--- config.mk ---
export PLATFORM = asap7
export DESIGN_NAME = adc_clock_reconf_seq_flat
export DESIGN_NICKNAME = d
export VERILOG_FILES = /design/src/rtl/adc_clock_reconf_seq_if.sv /design/src/rtl/adc_clock_reconf_seq.sv /design/src/flat_wrapper.sv
export SDC_FILE = /design/constraint.sdc
export NUM_CORES = 1
export LEC_CHECK = 0
export BUFFER_PORTS_ARGS = -buffer_cell BUFx4_ASAP7_75t_R
export CORE_MARGIN = 0.5
export CORE_UTILIZATION = 51
export CORNER = BC
export CTS_CLUSTER_DIAMETER = 30
export DETAILED_ROUTE_END_ITERATION = 8
export GPL_TIMING_DRIVEN = 0
export MAX_ROUTING_LAYER = M5
export PLACE_DENSITY = 0.77
export SYNTH_ARGS = -nofsm -noshare
export SYNTH_HDL_FRONTEND = slang
export SYNTH_SLANG_ARGS = --single-unit
--- constraint.sdc ---
# times in ps, capacitances in fF
create_clock -name clk -period 280 [get_ports clk]
set_input_delay 14 -clock clk [delete_from_list [all_inputs] [get_ports clk]]
set_output_delay 14 -clock clk [all_outputs]
set_load 1 [all_outputs]
--- src/rtl/adc_clock_reconf_seq_if.sv ---
`default_nettype none
// +----------------------------------------------------------------------+
// | Module   : adc_clock_reconf_seq_if                                   |
// | Brief    : AXI4-Lite master bus between the reconfiguration         |
// |            sequencer and the clocking wizard register port.          |
// | Revision : 1.0  initial release                                      |
// +----------------------------------------------------------------------+
interface adc_clock_reconf_seq_if;
  logic [31:0] awaddr;
  logic [2:0]  awprot;
  logic        awvalid;
  logic        awready;
  logic [31:0] wdata;
  logic [3:0]  wstrb;
  logic        wvalid;
  logic        wready;
  logic [1:0]  bresp;
  logic        bvalid;
  logic        bready;
  logic [31:0] araddr;
  logic [2:0]  arprot;
  logic        arvalid;
  logic        arready;
  logic [31:0] rdata;
  logic [1:0]  rresp;
  logic        rvalid;
  logic        rready;

  modport master (
    output awaddr, awprot, awvalid, input awready,
    output wdata, wstrb, wvalid, input wready,
    input bresp, bvalid, output bready,
    output araddr, arprot, arvalid, input arready,
    input rdata, rresp, rvalid, output rready
  );

  modport slave (
    input awaddr, awprot, awvalid, output awready,
    input wdata, wstrb, wvalid, output wready,
    output bresp, bvalid, input bready,
    input araddr, arprot, arvalid, output arready,
    output rdata, rresp, rvalid, input rready
  );
endinterface
`default_nettype wire

--- src/rtl/adc_clock_reconf_seq.sv ---
`default_nettype none
// +----------------------------------------------------------------------+
// | Module   : adc_clock_reconf_seq                                      |
// | Brief    : Writes the clocking wizard reconfiguration registers over |
// |            AXI4-Lite, issues LOAD and polls status until lock.       |
// |            Optional readback check: ADC_CLOCK_RECONF_VERIFY_EN.      |
// | Revision : 1.0  initial release                                      |
// +----------------------------------------------------------------------+
module adc_clock_reconf_seq #(
  parameter logic [31:0] BASE_ADDR    = 32'h0000_0000,
  parameter int unsigned LOCK_TIMEOUT = 1_000_000,
  parameter int unsigned POLL_GAP     = 16
) (
  input  wire logic       clk,
  input  wire logic       rst_n,
  input  wire logic       cfg_start,
  input  wire logic [7:0] cfg_divclk,
  input  wire logic [7:0] cfg_mult,
  input  wire logic [7:0] cfg_div0,
  input  wire logic [7:0] cfg_div1,
  input  wire logic [7:0] cfg_div2,
  output logic            busy,
  output logic            done,
  output logic            err,
  output logic [2:0]      err_code,
  adc_clock_reconf_seq_if.master m_axi
);

  localparam logic [31:0] STAT_OFF = 32'h004;
  localparam logic [31:0] GAP_INIT = (POLL_GAP > 0) ? 32'(POLL_GAP - 1) : 32'd0;

  typedef enum logic [2:0] {
    S_IDLE, S_WR, S_WAIT_B, S_GAP, S_RD, S_WAIT_R
  } state_t;

  // Register offset for write-list slot i (slot 4 is the LOAD command)
  function automatic logic [31:0] reg_off(input logic [2:0] i);
    case (i)
      3'd0:    reg_off = 32'h200;
      3'd1:    reg_off = 32'h208;
      3'd2:    reg_off = 32'h214;
      3'd3:    reg_off = 32'h220;
      default: reg_off = 32'h25C;
    endcase
  endfunction

  // Register value for write-list slot i
  function automatic logic [31:0] reg_val(input logic [2:0] i, input logic [7:0] dc,
                                          input logic [7:0] m, input logic [7:0] d0,
                                          input logic [7:0] d1, input logic [7:0] d2);
    case (i)
      3'd0:    reg_val = {16'h0, m, dc};
      3'd1:    reg_val = {24'h0, d0};
      3'd2:    reg_val = {24'h0, d1};
      3'd3:    reg_val = {24'h0, d2};
      default: reg_val = 32'h3;
    endcase
  endfunction

  state_t      state_q, state_d;
  logic [2:0]  idx_q, idx_d;
  logic        rd_verify_q, rd_verify_d;
  logic [7:0]  divclk_q, divclk_d, mult_q, mult_d;
  logic [7:0]  div0_q, div0_d, div1_q, div1_d, div2_q, div2_d;
  logic        busy_q, busy_d, done_q, done_d, err_q, err_d;
  logic [2:0]  err_code_q, err_code_d;
  logic [31:0] awaddr_q, awaddr_d, wdata_q, wdata_d, araddr_q, araddr_d;
  logic        awvalid_q, awvalid_d, wvalid_q, wvalid_d, bready_q, bready_d;
  logic        arvalid_q, arvalid_d, rready_q, rready_d;
  logic [31:0] tmo_q, tmo_d, gap_q, gap_d;

  logic        do_wr, do_rd, fail;
  logic [2:0]  wr_idx, fail_code;
  logic [31:0] rd_addr;
  logic        polling, tmo_expired;

  // Lock timer runs only while polling status after the LOAD write
  assign polling     = (state_q == S_GAP || state_q == S_RD || state_q == S_WAIT_R) && !rd_verify_q;
  assign tmo_expired = (tmo_q >= LOCK_TIMEOUT);

`ifdef ADC_CLOCK_RECONF_VERIFY_EN
  logic [31:0] rb_exp;
  logic        rb_mismatch;
  assign rb_exp      = reg_val(idx_q, divclk_q, mult_q, div0_q, div1_q, div2_q);
  // Only the bits actually written are meaningful on readback
  assign rb_mismatch = (idx_q == 3'd0) ? (m_axi.rdata[15:0] != rb_exp[15:0])
                                       : (m_axi.rdata[7:0] != rb_exp[7:0]);
`endif

  // Sequencer next-state and next-output logic
  always_comb begin
    state_d = state_q;   idx_d = idx_q;       rd_verify_d = rd_verify_q;
    divclk_d = divclk_q; mult_d = mult_q;
    div0_d = div0_q;     div1_d = div1_q;     div2_d = div2_q;
    busy_d = busy_q;     done_d = 1'b0;       err_d = 1'b0;    err_code_d = err_code_q;
    awaddr_d = awaddr_q; wdata_d = wdata_q;   araddr_d = araddr_q;
    awvalid_d = awvalid_q; wvalid_d = wvalid_q; bready_d = bready_q;
    arvalid_d = arvalid_q; rready_d = rready_q;
    tmo_d = tmo_q;       gap_d = gap_q;
    do_wr = 1'b0; wr_idx = idx_q; do_rd = 1'b0; rd_addr = araddr_q;
    fail = 1'b0;  fail_code = 3'd0;

    if (polling && !tmo_expired) tmo_d = tmo_q + 32'd1;

    case (state_q)
      S_IDLE: begin
        if (cfg_start) begin
          divclk_d = cfg_divclk; mult_d = cfg_mult;
          div0_d = cfg_div0; div1_d = cfg_div1; div2_d = cfg_div2;
          busy_d = 1'b1; err_code_d = 3'd0; rd_verify_d = 1'b0;
          do_wr = 1'b1; wr_idx = 3'd0;
        end
      end
      S_WR: begin
        if (awvalid_q && m_axi.awready) awvalid_d = 1'b0;
        if (wvalid_q && m_axi.wready)   wvalid_d = 1'b0;
        if (!awvalid_d && !wvalid_d) begin
          bready_d = 1'b1;
          state_d  = S_WAIT_B;
        end
      end
      S_WAIT_B: begin
        if (m_axi.bvalid) begin
          bready_d = 1'b0;
          if (m_axi.bresp != 2'b00) begin
            fail = 1'b1; fail_code = 3'd1;
          end else if (idx_q == 3'd4) begin
            tmo_d = 32'd0; gap_d = GAP_INIT; state_d = S_GAP;
          end
`ifdef ADC_CLOCK_RECONF_VERIFY_EN
          else if (idx_q == 3'd3) begin
            rd_verify_d = 1'b1; idx_d = 3'd0;
            do_rd = 1'b1; rd_addr = BASE_ADDR + reg_off(3'd0);
          end
`endif
          else begin
            do_wr = 1'b1; wr_idx = idx_q + 3'd1;
          end
        end
      end
      S_GAP: begin
        if (tmo_expired) begin
          fail = 1'b1; fail_code = 3'd3;
        end else if (gap_q == 32'd0) begin
          do_rd = 1'b1; rd_addr = BASE_ADDR + STAT_OFF;
        end else begin
          gap_d = gap_q - 32'd1;
        end
      end
      S_RD: begin
        if (m_axi.arready) begin
          arvalid_d = 1'b0; rready_d = 1'b1; state_d = S_WAIT_R;
        end
      end
      S_WAIT_R: begin
        if (m_axi.rvalid) begin
          rready_d = 1'b0;
`ifdef ADC_CLOCK_RECONF_VERIFY_EN
          if (rd_verify_q) begin
            if (m_axi.rresp != 2'b00) begin
              fail = 1'b1; fail_code = 3'd2;
            end else if (rb_mismatch) begin
              fail = 1'b1; fail_code = 3'd4;
            end else if (idx_q == 3'd3) begin
              rd_verify_d = 1'b0; do_wr = 1'b1; wr_idx = 3'd4;
            end else begin
              idx_d = idx_q + 3'd1;
              do_rd = 1'b1; rd_addr = BASE_ADDR + reg_off(idx_q + 3'd1);
            end
          end else begin
`else
          begin
`endif
            // A response arriving after the timeout is discarded
            if (tmo_expired) begin
              fail = 1'b1; fail_code = 3'd3;
            end else if (m_axi.rresp != 2'b00) begin
              fail = 1'b1; fail_code = 3'd2;
            end else if (m_axi.rdata[0]) begin
              done_d = 1'b1; busy_d = 1'b0; state_d = S_IDLE;
            end else begin
              gap_d = GAP_INIT; state_d = S_GAP;
            end
          end
        end
      end
      default: state_d = S_IDLE;
    endcase

    if (do_wr) begin
      idx_d     = wr_idx;
      awaddr_d  = BASE_ADDR + reg_off(wr_idx);
      wdata_d   = reg_val(wr_idx, divclk_d, mult_d, div0_d, div1_d, div2_d);
      awvalid_d = 1'b1; wvalid_d = 1'b1;
      state_d   = S_WR;
    end
    if (do_rd) begin
      araddr_d = rd_addr; arvalid_d = 1'b1; state_d = S_RD;
    end
    if (fail) begin
      err_d = 1'b1; err_code_d = fail_code; busy_d = 1'b0;
      rd_verify_d = 1'b0; state_d = S_IDLE;
    end
  end

  // State and output registers with synchronous active-low reset
  always_ff @(posedge clk) begin
    if (!rst_n) begin
      state_q <= S_IDLE;  idx_q <= 3'd0;   rd_verify_q <= 1'b0;
      divclk_q <= 8'd0;   mult_q <= 8'd0;
      div0_q <= 8'd0;     div1_q <= 8'd0;  div2_q <= 8'd0;
      busy_q <= 1'b0;     done_q <= 1'b0;  err_q <= 1'b0;   err_code_q <= 3'd0;
      awaddr_q <= 32'd0;  wdata_q <= 32'd0; araddr_q <= 32'd0;
      awvalid_q <= 1'b0;  wvalid_q <= 1'b0; bready_q <= 1'b0;
      arvalid_q <= 1'b0;  rready_q <= 1'b0;
      tmo_q <= 32'd0;     gap_q <= 32'd0;
    end else begin
      state_q <= state_d;   idx_q <= idx_d;     rd_verify_q <= rd_verify_d;
      divclk_q <= divclk_d; mult_q <= mult_d;
      div0_q <= div0_d;     div1_q <= div1_d;   div2_q <= div2_d;
      busy_q <= busy_d;     done_q <= done_d;   err_q <= err_d;  err_code_q <= err_code_d;
      awaddr_q <= awaddr_d; wdata_q <= wdata_d; araddr_q <= araddr_d;
      awvalid_q <= awvalid_d; wvalid_q <= wvalid_d; bready_q <= bready_d;
      arvalid_q <= arvalid_d; rready_q <= rready_d;
      tmo_q <= tmo_d;       gap_q <= gap_d;
    end
  end

  assign busy     = busy_q;
  assign done     = done_q;
  assign err      = err_q;
  assign err_code = err_code_q;

  assign m_axi.awaddr  = awaddr_q;
  assign m_axi.awprot  = 3'b000;
  assign m_axi.awvalid = awvalid_q;
  assign m_axi.wdata   = wdata_q;
  assign m_axi.wstrb   = 4'hF;
  assign m_axi.wvalid  = wvalid_q;
  assign m_axi.bready  = bready_q;
  assign m_axi.araddr  = araddr_q;
  assign m_axi.arprot  = 3'b000;
  assign m_axi.arvalid = arvalid_q;
  assign m_axi.rready  = rready_q;

endmodule
`default_nettype wire

--- src/flat_wrapper.sv ---
// flat-port wrapper written by rule: the top's interface ports become plain ports
module adc_clock_reconf_seq_flat 
#(
  parameter logic [31:0] BASE_ADDR    = 32'h0000_0000,
  parameter int unsigned LOCK_TIMEOUT = 1_000_000,
  parameter int unsigned POLL_GAP     = 16
)
  (clk, rst_n, cfg_start, cfg_divclk, cfg_mult, cfg_div0, cfg_div1, cfg_div2, busy, done, err, err_code, m_axi_awaddr, m_axi_awprot, m_axi_awvalid, m_axi_awready, m_axi_wdata, m_axi_wstrb, m_axi_wvalid, m_axi_wready, m_axi_bresp, m_axi_bvalid, m_axi_bready, m_axi_araddr, m_axi_arprot, m_axi_arvalid, m_axi_arready, m_axi_rdata, m_axi_rresp, m_axi_rvalid, m_axi_rready);
  adc_clock_reconf_seq_if m_axi_i ();
  input  wire logic clk;
  input  wire logic rst_n;
  input  wire logic cfg_start;
  input  wire logic [7:0] cfg_divclk;
  input  wire logic [7:0] cfg_mult;
  input  wire logic [7:0] cfg_div0;
  input  wire logic [7:0] cfg_div1;
  input  wire logic [7:0] cfg_div2;
  output logic busy;
  output logic done;
  output logic err;
  output logic [2:0] err_code;
  output wire logic [$bits(m_axi_i.awaddr)-1:0] m_axi_awaddr;
  output wire logic [$bits(m_axi_i.awprot)-1:0] m_axi_awprot;
  output wire logic [$bits(m_axi_i.awvalid)-1:0] m_axi_awvalid;
  input wire logic [$bits(m_axi_i.awready)-1:0] m_axi_awready;
  output wire logic [$bits(m_axi_i.wdata)-1:0] m_axi_wdata;
  output wire logic [$bits(m_axi_i.wstrb)-1:0] m_axi_wstrb;
  output wire logic [$bits(m_axi_i.wvalid)-1:0] m_axi_wvalid;
  input wire logic [$bits(m_axi_i.wready)-1:0] m_axi_wready;
  input wire logic [$bits(m_axi_i.bresp)-1:0] m_axi_bresp;
  input wire logic [$bits(m_axi_i.bvalid)-1:0] m_axi_bvalid;
  output wire logic [$bits(m_axi_i.bready)-1:0] m_axi_bready;
  output wire logic [$bits(m_axi_i.araddr)-1:0] m_axi_araddr;
  output wire logic [$bits(m_axi_i.arprot)-1:0] m_axi_arprot;
  output wire logic [$bits(m_axi_i.arvalid)-1:0] m_axi_arvalid;
  input wire logic [$bits(m_axi_i.arready)-1:0] m_axi_arready;
  input wire logic [$bits(m_axi_i.rdata)-1:0] m_axi_rdata;
  input wire logic [$bits(m_axi_i.rresp)-1:0] m_axi_rresp;
  input wire logic [$bits(m_axi_i.rvalid)-1:0] m_axi_rvalid;
  output wire logic [$bits(m_axi_i.rready)-1:0] m_axi_rready;
  assign m_axi_awaddr = m_axi_i.awaddr;
  assign m_axi_awprot = m_axi_i.awprot;
  assign m_axi_awvalid = m_axi_i.awvalid;
  assign m_axi_i.awready = m_axi_awready;
  assign m_axi_wdata = m_axi_i.wdata;
  assign m_axi_wstrb = m_axi_i.wstrb;
  assign m_axi_wvalid = m_axi_i.wvalid;
  assign m_axi_i.wready = m_axi_wready;
  assign m_axi_i.bresp = m_axi_bresp;
  assign m_axi_i.bvalid = m_axi_bvalid;
  assign m_axi_bready = m_axi_i.bready;
  assign m_axi_araddr = m_axi_i.araddr;
  assign m_axi_arprot = m_axi_i.arprot;
  assign m_axi_arvalid = m_axi_i.arvalid;
  assign m_axi_i.arready = m_axi_arready;
  assign m_axi_i.rdata = m_axi_rdata;
  assign m_axi_i.rresp = m_axi_rresp;
  assign m_axi_i.rvalid = m_axi_rvalid;
  assign m_axi_rready = m_axi_i.rready;
  adc_clock_reconf_seq #(.BASE_ADDR(BASE_ADDR), .LOCK_TIMEOUT(LOCK_TIMEOUT), .POLL_GAP(POLL_GAP)) u_core (.clk(clk), .rst_n(rst_n), .cfg_start(cfg_start), .cfg_divclk(cfg_divclk), .cfg_mult(cfg_mult), .cfg_div0(cfg_div0), .cfg_div1(cfg_div1), .cfg_div2(cfg_div2), .busy(busy), .done(done), .err(err), .err_code(err_code), .m_axi(m_axi_i));
endmodule
==> out/metrics.cfg, run 1 <==
[logic_synthesis]
postSynthAreaPerCell_sq_um = 0.126
synthesis.instances = 873
postSynth.asyncResetShare_pct = 0
number_of_register_bits_inferred_by_synthesis = 141
synthTopCellsByArea = DFFHQNx1, BUFx2, AND3x1
ys_types = 48
most_common_cell_in_the_netlist = DFFHQNx1
netlist.area_leader.share_pct = 37.4
synth_area_sq_um = 110
synthFlopType = DFFHQNx1
part_of_the_yosys_area_used_for_sequential_elements_pct = 37.4
synth_largest_area_cell = DFFHQNx1
synth_warnings = 1
synth_commonest_cells = DFFHQNx1, BUFx2, INVx1, AND3x1, AND2x2

[finish]
design_area_sq_um = 139
n_antenna_cell = 0
post_route_cells_drive_above_1_share_pct = 47.3
postLayoutCoreUtil_pct = 65.3
area_growth_syn_to_layout_pct = 26.8
finalNetCount = 1257

[setup_path]
slowest_delay_ps = 55
timing.critical_path.required_ps = 337
endpoint_kind = register
crit_slowest_cell = DFFHQNx1
startpoint_type = register
crit_path_max_fanout = 10
cp_data_arrival_time_ps = 311
timing.setup.critical_path_class = reg2reg
worstPathCellList = INVx1, OR4x1, AO222x2, OR4x2, BUFx6f, OR4x1, AND3x2
cpMostUsedCell = OR4x1

[global_route]
globalRoute.totalOverflow = 0
grt_first_pass_wirelength_mm = 3.71
globalRouteTotalUtil_pct = 15.3
vias_in_the_first_global_route = 7922
maximum_number_of_pins_on_one_net_before_global_route_repair = 17

[detailed_routing]
wl_per_cell_um = 1.82
vias = 8705
detailedRoute.firstPassIterationCount = 5
route.detailed.vias_per_inst = 6.73
drt.antenna.violating_nets = 0
remaining_drc_errors = 0
dr_wl_m3_mm = 1.10
detailedRoute.firstIterationViolations = 199
totalWireLength_mm = 2.36
wl_m4_um = 257
route.layer.m2.wl_um = 916

[sta]
setup_tns_ps = 0
finalClockSkew_ps = 4.38
timing.final.crit_share_pct = 90.8
slew_margin_rel_pct = 76.7
period_minus_slack_ps = 254
timing_worst_slew_pin_value_ps = 74.7
slew_violations = 0
number_of_setup_violations_in_the_final_report = 0
fmax_ghz = 3.93
hold_violations = 0
grt_setup_unrepaired = false
finalHoldWorstSlack_ps = 1.28

[clock_network]
reg_clk_slew_reported_paths_ps = 13
clock_tree.htree_level_count = 4
clk_root_buffer_cell = BUFx4
worst_skew_pair.late_latency_ps = 64
cts-buffers-inserted = 17
post_cts.repair.setup_buffers = 0
tritoncts_num_sinks = 141
cts_tree = done
max-clock-path-buffers = 2

[place]
buffer_ports.inserted = 85
gp_congestion = 0.643
post-dp-hpwl_mm = 1.64
postPlaceCellArea_sq_um = 125

[die]
design.die.area_sq_um = 246
dieWidth_um = 15.7
row_count = 54
pin_count = 201
start_util_pct = 51.5
die_height_um = 15.7
core_region_area_sq_um = 213

[run_status]
status = finished clean

[hold_path]
hold_path_class = in2reg

[power_and_ir_drop]
total_power_mw = 2.27
cell_pwr_density_nw_per_um2 = 16300
power.leakage_nw = 92.5
peakVddDrop_mv = 6.15

[job]
max_cap_viol_count = 0

## routing by layer
metal	part of all wire, %	GRT usage [%]
M2	39	28.7
M3	47	22.7
M4	11	3.28
M5	3.4	2.81
M6	0	-
M7	0	-
## critical path: cells and delay by family, from the launching register on
| family | cells | cell delay [ps] |
|---|---|---|
| AO/OA/AOI/OAI | 1 | 31 |
| flip-flops | 1 | 55 |
| buffers and inverters | 2 | 46 |
| AND/OR/NAND/NOR | 4 | 112 |
## where the power goes
group | total [mW] | internal, mW | switching [mW]
Sequential | 0.860 | 0.832 | 0.0280
Combinational | 0.562 | 0.287 | 0.275
Clock | 0.850 | 0.530 | 0.320
## cells in the final DEF, fill, tap and decap left out, types with 32 or more instances in the layout
cell type  count
AO21x1        46
INVx1         73
NAND2x1       32
OA211x2       39
AND3x1        64
TIELOx1       80
OA21x2        50
BUFx2        232
DFFHQNx1     141
NOR2x1        43
AND2x2        53
BUFx4         86
## layout make-up
class	instances	area, sq um
fill	1071	74.0
multi-input combinational	518	54.7
sequential	141	41.1
timing repair buffer	199	17.0
buffer	137	10.7
clock buffer	27	5.28
tie	84	3.67
inverter	75	3.32
tap	108	3.15
clock inverter	5	0.437
## flip-flops by register name, summed over array words and instances (netlist names), 4 cells and up
| signal | flops |
|---|---|
| u_core.tmo_q | 32 |
| u_core.m_axi.awaddr | 4 |
| u_core.m_axi.wdata | 16 |
| u_core.div2_q | 8 |
| u_core.gap_q | 32 |
| u_core.div1_q | 8 |
| u_core.divclk_q | 8 |
| u_core.mult_q | 8 |
| u_core.div0_q | 8 |
## final timing paths
path	start	endpoint	slack, ps	depth (start not counted)
worst max register to register	u_core.idx_q[0]	u_core.gap_q[31]	26	7
worst max-delay path	u_core.idx_q[0]	u_core.gap_q[31]	26	7
worst min-delay path	m_axi_rresp[1]	u_core.err_code[1]	1	5
worst min register to register	u_core.tmo_q[21]	u_core.tmo_q[21]	37	1
## per-stage QoR
step	worst slack (ps)	instances
2_1_floorplan	45.7	955
3_3_place_gp	28.8	1148
3_5_place_dp	28.5	1148
4_1_cts	29.9	1294
5_1_grt	22.0	1294
6_report	25.8	1294
## logic make-up after synthesis
| group | after synthesis | share of synthesized area (%) |
|---|---|---|
| AND/OR/NAND/NOR | 290 | 25.1 |
| AO/OA/AOI/OAI | 222 | 23.8 |
| buffers and inverters | 212 | 12.8 |
| flip-flops | 141 | 37.4 |
| XOR/XNOR | 6 | 0.889 |
| other | 2 | 0.0796 |
## what timing repair did
| item | in CTS | in global routing |
|---|---|---|
| hold endpoints to repair | 60 | 0 |
| hold buffers | 114 | 0 |
| gates resized for setup | 0 | 0 |
| setup endpoints to repair | 0 | 0 |
Note: power is estimated with default switching activity, not from simulation.
==> inputs of run 2 (changes only) <==
--- a/config.mk
+++ b/config.mk
@@ -5,14 +5,12 @@
 export SDC_FILE = /design/constraint.sdc
 export NUM_CORES = 1
 export LEC_CHECK = 0
-export BUFFER_PORTS_ARGS = -buffer_cell BUFx4_ASAP7_75t_R
+export BUFFER_PORTS_ARGS = -buffer_cell BUFx2_ASAP7_75t_R
 export CORE_MARGIN = 0.5
 export CORE_UTILIZATION = 51
 export CORNER = BC
 export CTS_CLUSTER_DIAMETER = 30
 export DETAILED_ROUTE_END_ITERATION = 8
-export GPL_TIMING_DRIVEN = 0
-export MAX_ROUTING_LAYER = M5
 export PLACE_DENSITY = 0.77
 export SYNTH_ARGS = -nofsm -noshare
 export SYNTH_HDL_FRONTEND = slang
==> out/metrics.cfg, run 2 (synthesized netlist as in run 1, its figures left out) <==
[clock_network]
number_of_gates_resized_after_cts = 0
reg_clk_slew_reported_paths_ps = 12
cts.hold.buffers_added = 117
clk_root_buffer_cell = BUFx4
tritoncts_num_sinks = 141
max-clock-path-buffers = 2
clock_tree.htree_level_count = 4
worst_skew_pair.late_latency_ps = 62
cts-buffers-inserted = 17
cts_tree = done
post_cts.repair.setup_buffers = 0

[finish]
n_antenna_cell = 0
most-common-layout-cells = BUFx2, DFFHQNx1, TIELOx1, INVx1, AND3x1
finalNetCount = 1151
area_growth_syn_to_layout_pct = 16.7
post_route_cells_drive_above_1_share_pct = 42.0
mostFrequentLayoutCell = BUFx2

[global_route]
vias_in_the_first_global_route = 7567
globalRouteTotalUtil_pct = 10.6
grt_first_pass_wirelength_mm = 3.41
globalRoute.totalOverflow = 0
maximum_number_of_pins_on_one_net_before_global_route_repair = 54

[detailed_routing]
highest_layer = M5
wl_m4_um = 234
dr_wl_m3_um = 990
drt.antenna.violating_nets = 0
detailedRoute.firstPassIterationCount = 4
route.layer.m2.wl_um = 829
wl_per_cell_um = 1.80
route.detailed.vias_per_inst = 6.98
totalWireLength_mm = 2.13
vias = 8270
detailedRoute.firstIterationViolations = 217
remaining_drc_errors = 0

[sta]
finalClockSkew_ps = 3.88
period_minus_slack_ps = 256
slew_violations = 0
number_of_setup_violations_in_the_final_report = 0
timing_worst_slew_pin_value_ps = 100
setup_tns_ps = 0
fmax_ghz = 3.91
hold_violations = 0
fin_ws_ps = 24.2
slew_margin_rel_pct = 68.6
timing.final.crit_share_pct = 91.4
grt_setup_unrepaired = false

[setup_path]
timing.setup.critical_path_class = reg2reg
crit_path_max_fanout = 18
startpoint_type = register
endpoint_kind = register
cp_data_arrival_time_ps = 315
timing.critical_path.required_ps = 339

[job]
max_cap_viol_count = 0

[run_status]
status = finished clean

[die]
row_count = 54
design.die.area_sq_um = 246
start_util_pct = 51.5
core_region_area_sq_um = 213
dieWidth_um = 15.7
die_height_um = 15.7
pin_count = 201

[place]
dpl_worst_slack_ps = 25.0
buffer_ports.inserted = 85
gp_congestion = 0.570
post-dp-hpwl_mm = 1.45

[power_and_ir_drop]
power.leakage_nw = 81.9
peakVddDrop_mv = 5.19
cell_pwr_density_nw_per_um2 = 16600

[hold_path]
hold_path_class = in2reg

## run 2: power breakdown
| group | switching (mW) | leakage, nW | total [mW] | internal (mW) |
|---|---|---|---|---|
| logic | 0.259 | 54.2 | 0.499 | 0.240 |
| registers | 0.0280 | 23.0 | 0.861 | 0.833 |
| clock network | 0.295 | 4.64 | 0.765 | 0.470 |
| total | 0.582 | 81.9 | 2.12 | 1.54 |
## run 2: path summary, 6_finish.rpt
check                    start                     end  slack [ps]  depth (start not counted)
max          u_core.state_q[2]  u_core.m_axi.wdata[15]          24                          6
min             m_axi_rdata[0]       u_core.state_q[0]           3                          5
max reg2reg  u_core.state_q[2]  u_core.m_axi.wdata[15]          24                          6
min reg2reg   u_core.tmo_q[21]        u_core.tmo_q[21]          37                          1
## run 2: through the flow
stage	hold WS, ps	util [%]	cell area (sq um)	std cells	total power, mW
after floorplan	24.0	-	114	955	1.29
after global placement	36.4	53.7	115	1038	1.33
after detailed placement	36.5	53.7	115	1038	1.33
after CTS	0.00535	60.1	128	1184	2.13
after global routing	1.34	60.1	128	1185	2.18
final	3.26	60.1	128	1185	2.12
## run 2: critical path, cell delays in order (launching register included)
cell      delay (ps)
DFFHQNx1          52
INVx3             18
OR5x1             47
OR3x2             33
NAND2x2           29
NOR3x1            35
AO32x1            32
## run 2: final cells by class
type                            instances  area [sq um]
Sequential cell                       141          41.1
Timing Repair Buffer                  230          17.3
Multi-Input combinational cell        518          54.7
Tie cell                               84          3.67
Inverter                               75          3.32
Clock buffer                           26          4.75
Clock inverter                          3         0.277
Fill cell                            1085          85.1
Tap cell                              108          3.15
## run 2: layer usage
layer,up-vias,track usage (%)
M1,3255,-
M2,4362,25.7
M3,534,20.0
M4,119,3.10
M5,0,2.96
M6,0,0
M7,-,0
